### src/rtl/uart_rx_sipo.sv
// UART receiver: 2-flop synchronized serial input, 8 data bits LSB first, one parity bit, one stop bit.
// Samples are taken mid-bit using an oversampling tick counter running on baud_clk.
module uart_rx_sipo #(
  parameter int unsigned OVERSAMPLE = 16,
  parameter bit          PARITY_ODD = 1'b0
) (
  input  logic       baud_clk,
  input  logic       rst_n,
  input  logic       data_rx,
  output logic [7:0] data_out,
  output logic       rx_valid,
  output logic       parity_err,
  output logic       frame_err,
  output logic       active_flag,
  output logic       done_flag
);

  localparam int unsigned TickW = (OVERSAMPLE > 1) ? $clog2(OVERSAMPLE) : 1;
  localparam logic [TickW-1:0] TickLast = TickW'(OVERSAMPLE - 1);
  localparam logic [TickW-1:0] TickMid  = TickW'(OVERSAMPLE / 2 - 1);

  typedef enum logic [2:0] {
    StIdle,
    StStart,
    StData,
    StParity,
    StStop
  } state_e;

  state_e           r_state, w_state_d;
  logic             r_sync1, r_rx_s;
  logic             r_armed, w_armed_d;
  logic [TickW-1:0] r_tick, w_tick_d;
  logic [2:0]       r_bit_idx, w_bit_idx_d;
  logic [7:0]       r_shift, w_shift_d;
  logic             r_par, w_par_d;
  logic [7:0]       r_data, w_data_d;
  logic             r_valid, w_valid_d;
  logic             r_perr, w_perr_d;
  logic             r_ferr, w_ferr_d;
  logic             w_tick_last;
  logic [TickW-1:0] w_tick_inc;

  assign w_tick_last = (r_tick == TickLast);
  assign w_tick_inc  = w_tick_last ? '0 : r_tick + 1'b1;

  always_ff @(posedge baud_clk or negedge rst_n) begin
    if (!rst_n) begin
      r_sync1   <= 1'b1;
      r_rx_s    <= 1'b1;
      r_state   <= StIdle;
      r_armed   <= 1'b1;
      r_tick    <= '0;
      r_bit_idx <= '0;
      r_shift   <= '0;
      r_par     <= 1'b0;
      r_data    <= '0;
      r_valid   <= 1'b0;
      r_perr    <= 1'b0;
      r_ferr    <= 1'b0;
    end else begin
      r_sync1   <= data_rx;
      r_rx_s    <= r_sync1;
      r_state   <= w_state_d;
      r_armed   <= w_armed_d;
      r_tick    <= w_tick_d;
      r_bit_idx <= w_bit_idx_d;
      r_shift   <= w_shift_d;
      r_par     <= w_par_d;
      r_data    <= w_data_d;
      r_valid   <= w_valid_d;
      r_perr    <= w_perr_d;
      r_ferr    <= w_ferr_d;
    end
  end

  always_comb begin
    w_state_d   = r_state;
    w_armed_d   = r_armed;
    w_tick_d    = r_tick;
    w_bit_idx_d = r_bit_idx;
    w_shift_d   = r_shift;
    w_par_d     = r_par;
    w_data_d    = r_data;
    w_valid_d   = 1'b0;
    w_perr_d    = r_perr;
    w_ferr_d    = r_ferr;

    unique case (r_state)
      StIdle: begin
        w_tick_d = '0;
        if (r_rx_s) begin
          w_armed_d = 1'b1;
        end else if (r_armed) begin
          w_state_d = StStart;
        end
      end

      StStart: begin
        w_tick_d = r_tick + 1'b1;
        if (r_tick == TickMid) begin
          w_tick_d = '0;
          if (r_rx_s) begin
            w_state_d = StIdle;
          end else begin
            w_state_d   = StData;
            w_bit_idx_d = '0;
          end
        end
      end

      StData: begin
        w_tick_d = w_tick_inc;
        if (w_tick_last) begin
          w_shift_d   = {r_rx_s, r_shift[7:1]};
          w_bit_idx_d = r_bit_idx + 3'd1;
          if (r_bit_idx == 3'd7) begin
            w_state_d = StParity;
          end
        end
      end

      StParity: begin
        w_tick_d = w_tick_inc;
        if (w_tick_last) begin
          w_par_d   = r_rx_s;
          w_state_d = StStop;
        end
      end

      StStop: begin
        w_tick_d = w_tick_inc;
        if (w_tick_last) begin
          w_data_d  = r_shift;
          w_perr_d  = r_par ^ (^r_shift) ^ PARITY_ODD;
          w_ferr_d  = ~r_rx_s;
          w_valid_d = 1'b1;
          // A low stop bit may be a line break: wait for idle-high before rearming.
          if (!r_rx_s) begin
            w_armed_d = 1'b0;
          end
          w_state_d = StIdle;
        end
      end

      default: begin
        w_state_d = StIdle;
        w_tick_d  = '0;
      end
    endcase
  end

  assign data_out    = r_data;
  assign rx_valid    = r_valid;
  assign parity_err  = r_perr;
  assign frame_err   = r_ferr;
  assign active_flag = (r_state != StIdle);
  assign done_flag   = (r_state == StIdle) && r_armed;

endmodule
### config.mk
export PLATFORM = ihp-sg13g2
export DESIGN_NAME = uart_rx_sipo
export DESIGN_NICKNAME = d
export VERILOG_FILES = /design/src/rtl/uart_rx_sipo.sv
export SDC_FILE = /design/constraint.sdc
export NUM_CORES = 1
export LEC_CHECK = 0
export BUFFER_PORTS_ARGS = -buffer_cell sg13g2_buf_4
export CAP_MARGIN = 20
export CORE_MARGIN = 18
export CORE_UTILIZATION = 50
export CTS_CLUSTER_SIZE = 8
export DETAILED_ROUTE_END_ITERATION = 10
export GPL_TIMING_DRIVEN = 0
export PLACE_DENSITY = 0.68
export SLEW_MARGIN = 10
export SYNTH_ARGS = -nofsm -noshare
export SYNTH_HDL_FRONTEND = slang
export SYNTH_SLANG_ARGS = --single-unit
### constraint.sdc
create_clock -name baud_clk -period 1.49 [get_ports baud_clk]
set_clock_uncertainty 0.05 [all_clocks]
set_input_delay 0.0745 -clock baud_clk [delete_from_list [all_inputs] [get_ports baud_clk]]
set_output_delay 0.0745 -clock baud_clk [all_outputs]
set_load 0.01 [all_outputs]
==> out/metrics.csv, run 1 <==
stage;metric;value;unit
run_status;status;finished, final reports clean;
die;die width;110;um
cells_and_area;Inserted Diodes;0;
cts;clock buffer depth;2;
die;IO Pins;16;
cells_and_area;Syn-to-layout area delta;16.8;%
cts;Reg clk slew, reported paths;0.04;ns
power_and_ir_drop;Leakage;150;nW
sta;worst-margin pin slew;0.266;ns
placed_design;placed instance area;2970;um2
placed_design;I/O Buffers;15;
worst_setup_path;critical setup path kind;reg -> reg;
grt;first-pass GRT wire length;6.66;mm
grt;GR Metal3 Demand/Resource;7.46;%
cells_and_area;fin util;60.3;%
grt;Total GRT Usage;5.23;%
die;Die ar.;12000;um2
synth;Post-Syn Area;2710;um2
cells_and_area;commonest non-fill, non-tap cell in the layout;dfrbpq_1;
sta;pins over their fanout limit;0;
grt;largest net degree at the start of global routing;9;
synth;cell count after synthesis;123;
worst_setup_path;CP startpoint kind;flop;
worst_setup_path;worst setup path start;r_state[2];
grt;vias in the first global route;1049;
worst_setup_path;Setup crit end;r_bit_idx[2];
cells_and_area;fraction of layout cells with a size suffix above 1;18.5;%
cts;total CTS buffers;9;
synth;synthesis-stage register bit count;33;
die;Core Footprint;5240;um2
grt;Metal2 Track Usage GR;14.4;%
sta;fin crit period;1.32;ns
routing;# DRC;0;
cells_and_area;highest-count cells in the layout ignoring fill and taps;dfrbpq_1 (33), buf_4 (26), mux2_1 (18), inv_1 (13), xnor2_1 (10);
die;# Taps;0;
worst_setup_path;WP data arrival;1.38;ns
worst_setup_path;FF-to-FF Start;r_state[2];
synth;post-synthesis sequential area ratio;59.8;%
cts;Root Driver;buf_4;
sta;final worst path period share;88.7;%
worst_setup_path;Max FO, Critical Path;8;
sta;RSZ-0062 raised after global routing;false;
synth;Net Count, Synth;126;
grt;grt ovf;0;
worst_setup_path;CP Capture Type;flop;
cts;clock sink count;33;
sta;Max-slew headroom;89.4;%
cells_and_area;final instance area;3160;um2
sta;Slew Limit Fails;0;
cts;H-tree depth;3;
routing;Vias;980;
routing;vias per cell;6.05;
cells_and_area;Final #Nets;160;
sta;final hold vios;0;
cts;Clock Latency Late Sink;0.22;ns
routing;Post-Route WL;3.93;mm
synth;Syn Area/Cell;22.0;um2
cts;CTS tree;built;
hold_path;Worst Hold Class;reg -> reg;
worst_setup_path;R2R setup slack;0.17;ns
die;num rows;19;
cts;Setup Fix Bufs, Post-CTS;0;
routing;post-route ant nets;0;
placed_design;GP Congestion;0.462;
sta;Setup Total Neg Slack;0;ns
worst_setup_path;worst reg-to-reg path cell count;7;
run;max-cap viol count;0;
synth;Synth cell types;23;
grt;global routing's busiest layer;Metal2;
synth;synth warn;1;
routing;initial DRC count;64;
grt;initial antenna violation count;0;
sta;Fmax;756;MHz
routing;Routed WL per cell;24.3;um
power_and_ir_drop;Power Density;707;nW/um2
power_and_ir_drop;Max VDD drop;0.00614;V
die;Die H;110;um
die;Initial Utilization;51.6;%
worst_setup_path;critical path required time;1.55;ns
worst_setup_path;worst flop-to-flop path endpoint;r_bit_idx[2];
placed_design;post-detail-place hpwl;2.95;mm
grt;Metal4 Resource Use GR;0;%
routing;DR pass1 iterations;4;
sta;final setup vio count;0;
==> cells by family after synthesis <==
family	after synthesis	synth area share, %
flip-flops	33	59.8
AO/OA/AOI/OAI	12	4.22
buffers and inverters	9	3.96
multiplexers	19	13.5
AND/OR/NAND/NOR	38	12.1
XOR/XNOR	12	6.44
==> worst max-delay path, stage by stage, from the launching register on <==
cell      delay [ns]
dfrbpq_1        0.25
nand2b_1        0.15
nand2b_1        0.19
nor2_1          0.10
buf_4           0.12
buf_2           0.14
and2_1          0.11
mux2_1          0.09
==> per-layer routing <==
layer / vias to the layer above / wire (um)
Metal5: - / 0
Metal4: 0 / 94
Metal3: 20 / 1620
Metal2: 444 / 2220
Metal1: 516 / -
==> registers in the layout, summed over array words and instances (netlist names) <==
signal,cells
data_out,8
r_shift,8
r_tick,4
r_bit_idx,3
r_state,3
frame_err,1
parity_err,1
r_armed,1
r_par,1
r_rx_s,1
r_sync1,1
rx_valid,1
==> per-stage QoR <==
| stage | power (mW) | worst slack, ns | hold slack [ns] | instances |
|---|---|---|---|---|
| 2_1_floorplan | 1.69 | 0.477 | 0.0753 | 123 |
| 3_3_place_gp | 1.77 | 0.375 | 0.140 | 138 |
| 3_5_place_dp | 1.79 | 0.112 | 0.140 | 145 |
| 4_1_cts | 2.25 | 0.0874 | 0.152 | 162 |
| 5_1_grt | 2.34 | 0.0894 | 0.158 | 162 |
| 6_report | 2.23 | 0.168 | 0.149 | 162 |
==> worst min path at each step <==
stage / startpoint / endpoint / slack, ns / depth (start not counted)
finish: r_sync1 / r_rx_s / 0.15 / 0
global route: rst_n / r_shift[3] / 0.16 / 2
CTS: r_sync1 / r_rx_s / 0.15 / 0
detailed placement: r_sync1 / r_rx_s / 0.14 / 0
global placement: r_sync1 / r_rx_s / 0.14 / 0
floorplan: data_rx / r_sync1 / 0.08 / 1
==> report_power, final <==
| group | total [mW] | switching [mW] | internal [mW] |
|---|---|---|---|
| logic | 0.340 | 0.152 | 0.189 |
| clock network | 0.457 | 0.222 | 0.235 |
| registers | 1.44 | 0.0840 | 1.35 |
| total | 2.23 | 0.457 | 1.78 |
==> layout make-up <==
class | instances | area, um2
Fill cell | 266 | 2080
Buffer | 3 | 74.4
Clock inverter | 7 | 38.1
Inverter | 6 | 32.7
Timing Repair Buffer | 23 | 287
Multi-Input combinational cell | 81 | 982
Clock buffer | 9 | 131
Sequential cell | 33 | 1620
==> what timing repair did <==
item                                    in CTS  in global routing
hold buffers                                 1                  0
gates resized for setup                      0                  1
endpoints found under the setup margin       0                  1
endpoints found under the hold margin        1                  0
==> cells in the mapped netlist <==
cell       n  share of area (%)
mux2_1    18                 12
or2_1      3                1.0
xnor2_1   10                5.4
buf_16     1                1.7
a21o_1     1               0.47
nand3_1    2               0.67
and2_1     8                2.7
inv_1      6                1.2
mux4_1     1                1.4
buf_4      2                1.1
nand2_1    5                1.3
nand2_2    1               0.40
nor3_1     4                1.3
xor2_1     2                1.1
dfrbpq_1  33                 60
a22oi_1    1               0.40
nor2b_1    1               0.34
nand2b_1   4                1.3
nor2_1     8                2.1
a21oi_1    3                1.0
and3_2     1               0.47
nand4_1    1               0.40
o21ai_1    7                2.3
No activity file was read; power rests on OpenSTA's default activity.
==> run 2: changes to the inputs <==
--- a/config.mk
+++ b/config.mk
@@ -7,7 +7,7 @@
 export LEC_CHECK = 0
 export BUFFER_PORTS_ARGS = -buffer_cell sg13g2_buf_4
 export CAP_MARGIN = 20
-export CORE_MARGIN = 18
+export CORE_MARGIN = 20
 export CORE_UTILIZATION = 50
 export CTS_CLUSTER_SIZE = 8
 export DETAILED_ROUTE_END_ITERATION = 10
@@ -17,3 +17,4 @@
 export SYNTH_ARGS = -nofsm -noshare
 export SYNTH_HDL_FRONTEND = slang
 export SYNTH_SLANG_ARGS = --single-unit
+export TNS_END_PERCENT = 20
==> out/metrics.csv, run 2 (synthesis results as in run 1) <==
stage;metric;value;unit;change
run_status;status;finished, final reports clean;;
worst_setup_path;worst flop-to-flop path endpoint;r_bit_idx[2];;
routing;vias per cell;5.87;;-3.0%
cells_and_area;Fill cells;235;;-12%
sta;pins over their fanout limit;0;;unchanged
grt;first-pass GRT wire length;6.35;mm;-4.7%
cts;H-tree depth;3;;unchanged
cts;total CTS buffers;9;;unchanged
routing;post-route ant nets;0;;unchanged
hold_path;hold path start;r_sync1;;
run;max-cap viol count;0;;unchanged
cts;Resize count post-CTS;0;;unchanged
sta;final setup vio count;0;;unchanged
routing;# DRC;0;;unchanged
cells_and_area;final instance area;3160;um2;about the same
sta;fin crit period;1.35;ns;+0.0314 ns
die;die width;114;um;+3.7%
grt;vias in the first global route;1024;;-2.4%
sta;Setup Total Neg Slack;0;ns;unchanged
sta;Max-slew headroom;90.0;%;+0.61 points
hold_path;Hold Path Stages;0;;unchanged
routing;initial DRC count;24;;-63%
cts;Reg clk slew, reported paths;0.04;ns;about the same
cts;clock buffer depth;2;;unchanged
routing;Vias;951;;-3.0%
cells_and_area;Inserted Diodes;0;;unchanged
cells_and_area;highest-count cells in the layout ignoring fill and taps;dfrbpq_1 (33), buf_4 (26), mux2_1 (18), inv_1 (13), xnor2_1 (10);;
placed_design;GP Congestion;0.470;;+1.8%
die;num rows;18;;-1
hold_path;Hold EP;r_rx_s;;
cts;Clock Latency Late Sink;0.22;ns;about the same
worst_setup_path;critical setup path kind;reg -> reg;;
cts;Setup Fix Bufs, Post-CTS;0;;unchanged
die;# Taps;0;;unchanged
power_and_ir_drop;Max VDD drop;0.00341;V;-44%
power_and_ir_drop;Power Density;704;nW/um2;-0.39%
cells_and_area;commonest non-fill, non-tap cell in the layout;dfrbpq_1;;
placed_design;post-detail-place hpwl;2.89;mm;-2.0%
sta;Slew Limit Fails;0;;unchanged
cts;clock sink count;33;;unchanged
grt;initial antenna violation count;0;;unchanged
power_and_ir_drop;Leakage;135;nW;-9.8%
sta;worst-margin pin slew;0.250;ns;-0.0154 ns
die;Core Footprint;4960;um2;-5.3%
cells_and_area;Final #Nets;160;;unchanged
cts;hold-fix buffer count after cts;1;;unchanged
hold_path;Worst Hold Class;reg -> reg;;
sta;Min Hold Slack;0.145;ns;-0.00380 ns
die;IO Pins;16;;unchanged
grt;Total GRT Usage;4.77;%;-0.46 points
die;Initial Utilization;54.5;%;+2.9 points
grt;largest net degree at the start of global routing;9;;unchanged
worst_setup_path;WP data arrival;1.40;ns;+0.02 ns
cells_and_area;fraction of layout cells with a size suffix above 1;17.9;%;-0.62 points
grt;grt ovf;0;;unchanged
sta;final hold vios;0;;unchanged
worst_setup_path;worst reg-to-reg path cell count;7;;unchanged
sta;final worst path period share;90.8;%;+2.1 points
worst_setup_path;critical path required time;1.54;ns;about the same
placed_design;placed instance area;2970;um2;unchanged
worst_setup_path;CP Capture Type;flop;;
cts;CTS tree;built;;
sta;Fmax;739;MHz;-2.3%
cells_and_area;Syn-to-layout area delta;16.8;%;about the same
cts;Root Driver;buf_4;;
routing;Post-Route WL;3.88;mm;-1.4%
die;Die ar.;12900;um2;+7.4%
routing;DR pass1 iterations;4;;unchanged
worst_setup_path;Max FO, Critical Path;8;;unchanged
worst_setup_path;R2R setup slack;0.14;ns;-0.03 ns
routing;Routed WL per cell;23.9;um;-1.4%
power_and_ir_drop;final total power;2.22;mW;-0.45%
worst_setup_path;CP startpoint kind;flop;;
die;Die H;114;um;+3.7%
sta;RSZ-0062 raised after global routing;false;;
worst_setup_path;FF-to-FF Start;r_state[2];;
placed_design;I/O Buffers;15;;unchanged
==> run 2: cell types whose count changed in the layout (fill, tap and decap cells not counted) <==
| cell | before | now |
|---|---|---|
| buf_2 | 1 | 0 |
| buf_1 | 6 | 7 |
==> run 2: stage by stage <==
step	utilization, %	setup WS, ns	instances
finish	63.6	0.136	162
floorplan	-	0.477	123
CTS	63.6	0.132	162
global route	63.6	0.0588	162
global placement	58.9	0.373	138
detailed placement	59.9	0.149	145
==> run 2: worst max-delay path, cell delays in order, from the launching register on <==
cell and delay, ns:
dfrbpq_1 0.24, nand2b_1 0.15, nand2b_1 0.17, nor2_1 0.09, buf_4 0.11, buf_1 0.19, and2_1 0.13, mux2_1 0.09
==> run 2: metal layers <==
| metal | wire length (um) | vias to the layer above | GRT usage (%) |
|---|---|---|---|
| Metal1 | - | 516 | - |
| Metal2 | 2190 | 428 | 12.6 |
| Metal3 | 1640 | 7 | 7.16 |
| Metal4 | 39 | 0 | 0 |
| Metal5 | 0 | - | 0 |
==> run 2: worst max-delay path by stage <==
stage | from | endpoint
floorplan | r_tick[0] | data_out[4]
CTS | r_state[2] | r_bit_idx[2]
global placement | r_state[2] | r_bit_idx[2]
global route | r_state[2] | r_bit_idx[2]
detailed placement | r_state[2] | r_bit_idx[2]
finish | r_state[2] | r_bit_idx[2]
==> run 2: area by class of cell <==
class,instances,area (um2),area share [%]
Sequential cell,33,1620,51.2
Multi-Input combinational cell,81,982,31.1
Timing Repair Buffer,23,285,9.02
Clock buffer,9,131,4.14
Buffer,3,74.4,2.35
Clock inverter,7,38.1,1.21
Inverter,6,32.7,1.03
==> run 2: report_power, final <==
group	switching [mW]	internal, mW	total (mW)
logic	0.151	0.188	0.340
clock network	0.216	0.235	0.451
registers	0.0804	1.35	1.43
==> run 3: changes to the inputs <==
--- a/config.mk
+++ b/config.mk
@@ -12,7 +12,7 @@
 export CTS_CLUSTER_SIZE = 8
 export DETAILED_ROUTE_END_ITERATION = 10
 export GPL_TIMING_DRIVEN = 0
-export PLACE_DENSITY = 0.68
+export PLACE_DENSITY = 0.81
 export SLEW_MARGIN = 10
 export SYNTH_ARGS = -nofsm -noshare
 export SYNTH_HDL_FRONTEND = slang
==> constraint.sdc (replaced) <==
create_clock -name baud_clk -period 1.44 [get_ports baud_clk]
set_clock_uncertainty 0.05 [all_clocks]
set_input_delay 0.072 -clock baud_clk [delete_from_list [all_inputs] [get_ports baud_clk]]
set_output_delay 0.072 -clock baud_clk [all_outputs]
set_load 0.01 [all_outputs]
==> out/metrics.csv, run 3 (synthesis results as in run 1) <==
stage;metric;value;unit;change
hold_path;Worst Hold Class;reg -> reg;;
cells_and_area;Fill cells;240;;+2.1%
hold_path;hold path start;r_sync1;;
power_and_ir_drop;Power Density;729;nW/um2;+3.4%
worst_setup_path;R2R setup slack;0.08;ns;-0.06 ns
worst_setup_path;Crit path max-delay family;simple AND/OR/NAND/NOR gates;;
sta;Setup Total Neg Slack;0;ns;unchanged
cts;clock buffer depth;2;;unchanged
sta;fin worst setup slack;0.0805;ns;-0.0559 ns
cells_and_area;final instance area;3160;um2;unchanged
routing;initial DRC count;88;;+270%
placed_design;I/O Buffers;15;;unchanged
grt;largest net degree at the start of global routing;9;;unchanged
worst_setup_path;Critical Path Most Common Cell;nand2b_1;;
grt;first-pass GRT wire length;6.05;mm;-4.8%
cells_and_area;highest-count cells in the layout ignoring fill and taps;dfrbpq_1 (33), buf_4 (26), mux2_1 (18), inv_1 (13), xnor2_1 (10);;
cells_and_area;register area;1620;um2;unchanged
worst_setup_path;critical path required time;1.49;ns;-0.05 ns
routing;Metal4 WL post-DR;41;um;+5.1%
cells_and_area;Final #Nets;160;;unchanged
routing;DR pass1 iterations;3;;-1
placed_design;GP Congestion;0.453;;-3.6%
routing;wl on Metal2;2.24;mm;+2.1%
run_status;status;finished, final reports clean;;
die;IO Pins;16;;unchanged
power_and_ir_drop;Leakage;134;nW;-0.59%
worst_setup_path;WP data arrival;1.41;ns;about the same
worst_setup_path;CP startpoint kind;flop;;
die;# Taps;0;;unchanged
sta;final worst path period share;94.4;%;+3.6 points
hold_path;Hold Path Stages;0;;unchanged
placed_design;dpl cells;145;;unchanged
placed_design;pre-CTS WS;0.105;ns;-0.0438 ns
power_and_ir_drop;Max VDD drop;0.00525;V;+54%
hold_path;Hold EP;r_rx_s;;
cts;hold-fix buffer count after cts;1;;unchanged
worst_setup_path;worst flop-to-flop path endpoint;r_shift[1];;
die;num rows;18;;unchanged
worst_setup_path;worst path bufs/invs;2;;unchanged
sta;final setup vio count;0;;unchanged
routing;vias per cell;5.94;;+1.2%
cts;CTS tree;built;;
worst_setup_path;CP max-delay cell;dfrbpq_1;;
worst_setup_path;critical setup path kind;reg -> reg;;
worst_setup_path;FF-to-FF Start;r_state[2];;
sta;worst-margin pin slew;0.251;ns;+0.000654 ns
cts;Resize count post-CTS;0;;unchanged
die;Initial Utilization;54.5;%;unchanged
cts;Clock Latency Late Sink;0.22;ns;about the same
sta;fin crit period;1.36;ns;+0.00589 ns
worst_setup_path;instance count on the critical path;6;;-1
cells_and_area;multi-input combinational cell area;982;um2;unchanged
worst_setup_path;CP Capture Type;flop;;
grt;initial antenna violation count;0;;unchanged
cts;H-tree depth;3;;unchanged
cells_and_area;Layout Cells excl Fill;162;;unchanged
cells_and_area;fraction of layout cells with a size suffix above 1;17.9;%;unchanged
worst_setup_path;Max FO, Critical Path;8;;unchanged
routing;Post-Route WL;3.89;mm;+0.39%
die;Die H;114;um;unchanged
cells_and_area;commonest non-fill, non-tap cell in the layout;dfrbpq_1;;
placed_design;placed instance area;2970;um2;unchanged
cts;Setup Fix Bufs, Post-CTS;0;;unchanged
routing;routed wl Metal3;1.61;mm;-2.1%
cells_and_area;Syn-to-layout area delta;16.8;%;unchanged
sta;Fmax;736;MHz;-0.43%
routing;Routed WL per cell;24.0;um;+0.39%
sta;pins over their fanout limit;0;;unchanged
sta;Max-slew headroom;90.0;%;about the same
grt;Total GRT Usage;4.57;%;-0.20 points
die;Core Footprint;4960;um2;unchanged
cts;clock sink count;33;;unchanged
die;Die ar.;12900;um2;unchanged
worst_setup_path;Largest stage delay, worst path;0.25;ns;about the same
cts;total CTS buffers;9;;unchanged
grt;vias in the first global route;951;;-7.1%
run;max-cap viol count;0;;unchanged
worst_setup_path;critical-path cell list;nand2b_1 -> nand2b_1 -> nor2_1 -> buf_4 -> buf_1 -> mux2_1;;
die;die width;114;um;unchanged
routing;Vias;962;;+1.2%
sta;final hold vios;0;;unchanged
worst_setup_path;worst reg-to-reg path cell count;6;;-1
cts;Reg clk slew, reported paths;0.04;ns;about the same
sta;RSZ-0062 raised after global routing;false;;
grt;grt ovf;0;;unchanged
cts;Root Driver;buf_4;;
placed_design;post-detail-place hpwl;2.95;mm;+1.8%
sta;Slew Limit Fails;0;;unchanged
routing;post-route ant nets;0;;unchanged
cells_and_area;Inserted Diodes;0;;unchanged
routing;# DRC;0;;unchanged
==> run 3: cell counts in the layout (fill, tap and decap cells not counted) <==
No cell type changed its count.
==> run 3: worst max path at each step <==
stage	start	endpoint	slack, ns
final	r_state[2]	r_shift[1]	0.08
after global placement	r_state[2]	r_bit_idx[2]	0.34
after CTS	r_state[2]	r_shift[1]	0.09
after floorplan	r_tick[0]	data_out[4]	0.43
after detailed placement	r_state[2]	r_shift[6]	0.10
after global routing	r_state[2]	r_shift[5]	0.02
==> run 3: layer usage <==
layer	track usage, %	share of wire [%]	up-vias
Metal5	0	0	-
Metal4	0	1.1	0
Metal3	6.84	41	14
Metal2	12.1	58	431
Metal1	-	-	517
==> run 3: area by class of cell <==
cell class	instances	area share, %
sequential	33	51.2
clock buffer	9	4.14
clock inverter	7	1.21
buffer	3	2.35
timing repair buffer	23	9.02
inverter	6	1.03
multi-input combinational	81	31.1
==> run 3: per-stage QoR <==
step | util [%] | total power [mW] | hold WS, ns
after CTS | 63.6 | 2.32 | 0.146
final | 63.6 | 2.30 | 0.145
after global placement | 58.9 | 1.82 | 0.135
after detailed placement | 59.9 | 1.85 | 0.139
after floorplan | - | 1.75 | 0.0728
after global routing | 63.6 | 2.39 | 0.143
==> run 3: report_power, final <==
| part | internal, mW | switching (mW) | total (mW) |
|---|---|---|---|
| logic | 0.195 | 0.159 | 0.354 |
| registers | 1.40 | 0.0849 | 1.49 |
| clock network | 0.243 | 0.219 | 0.462 |
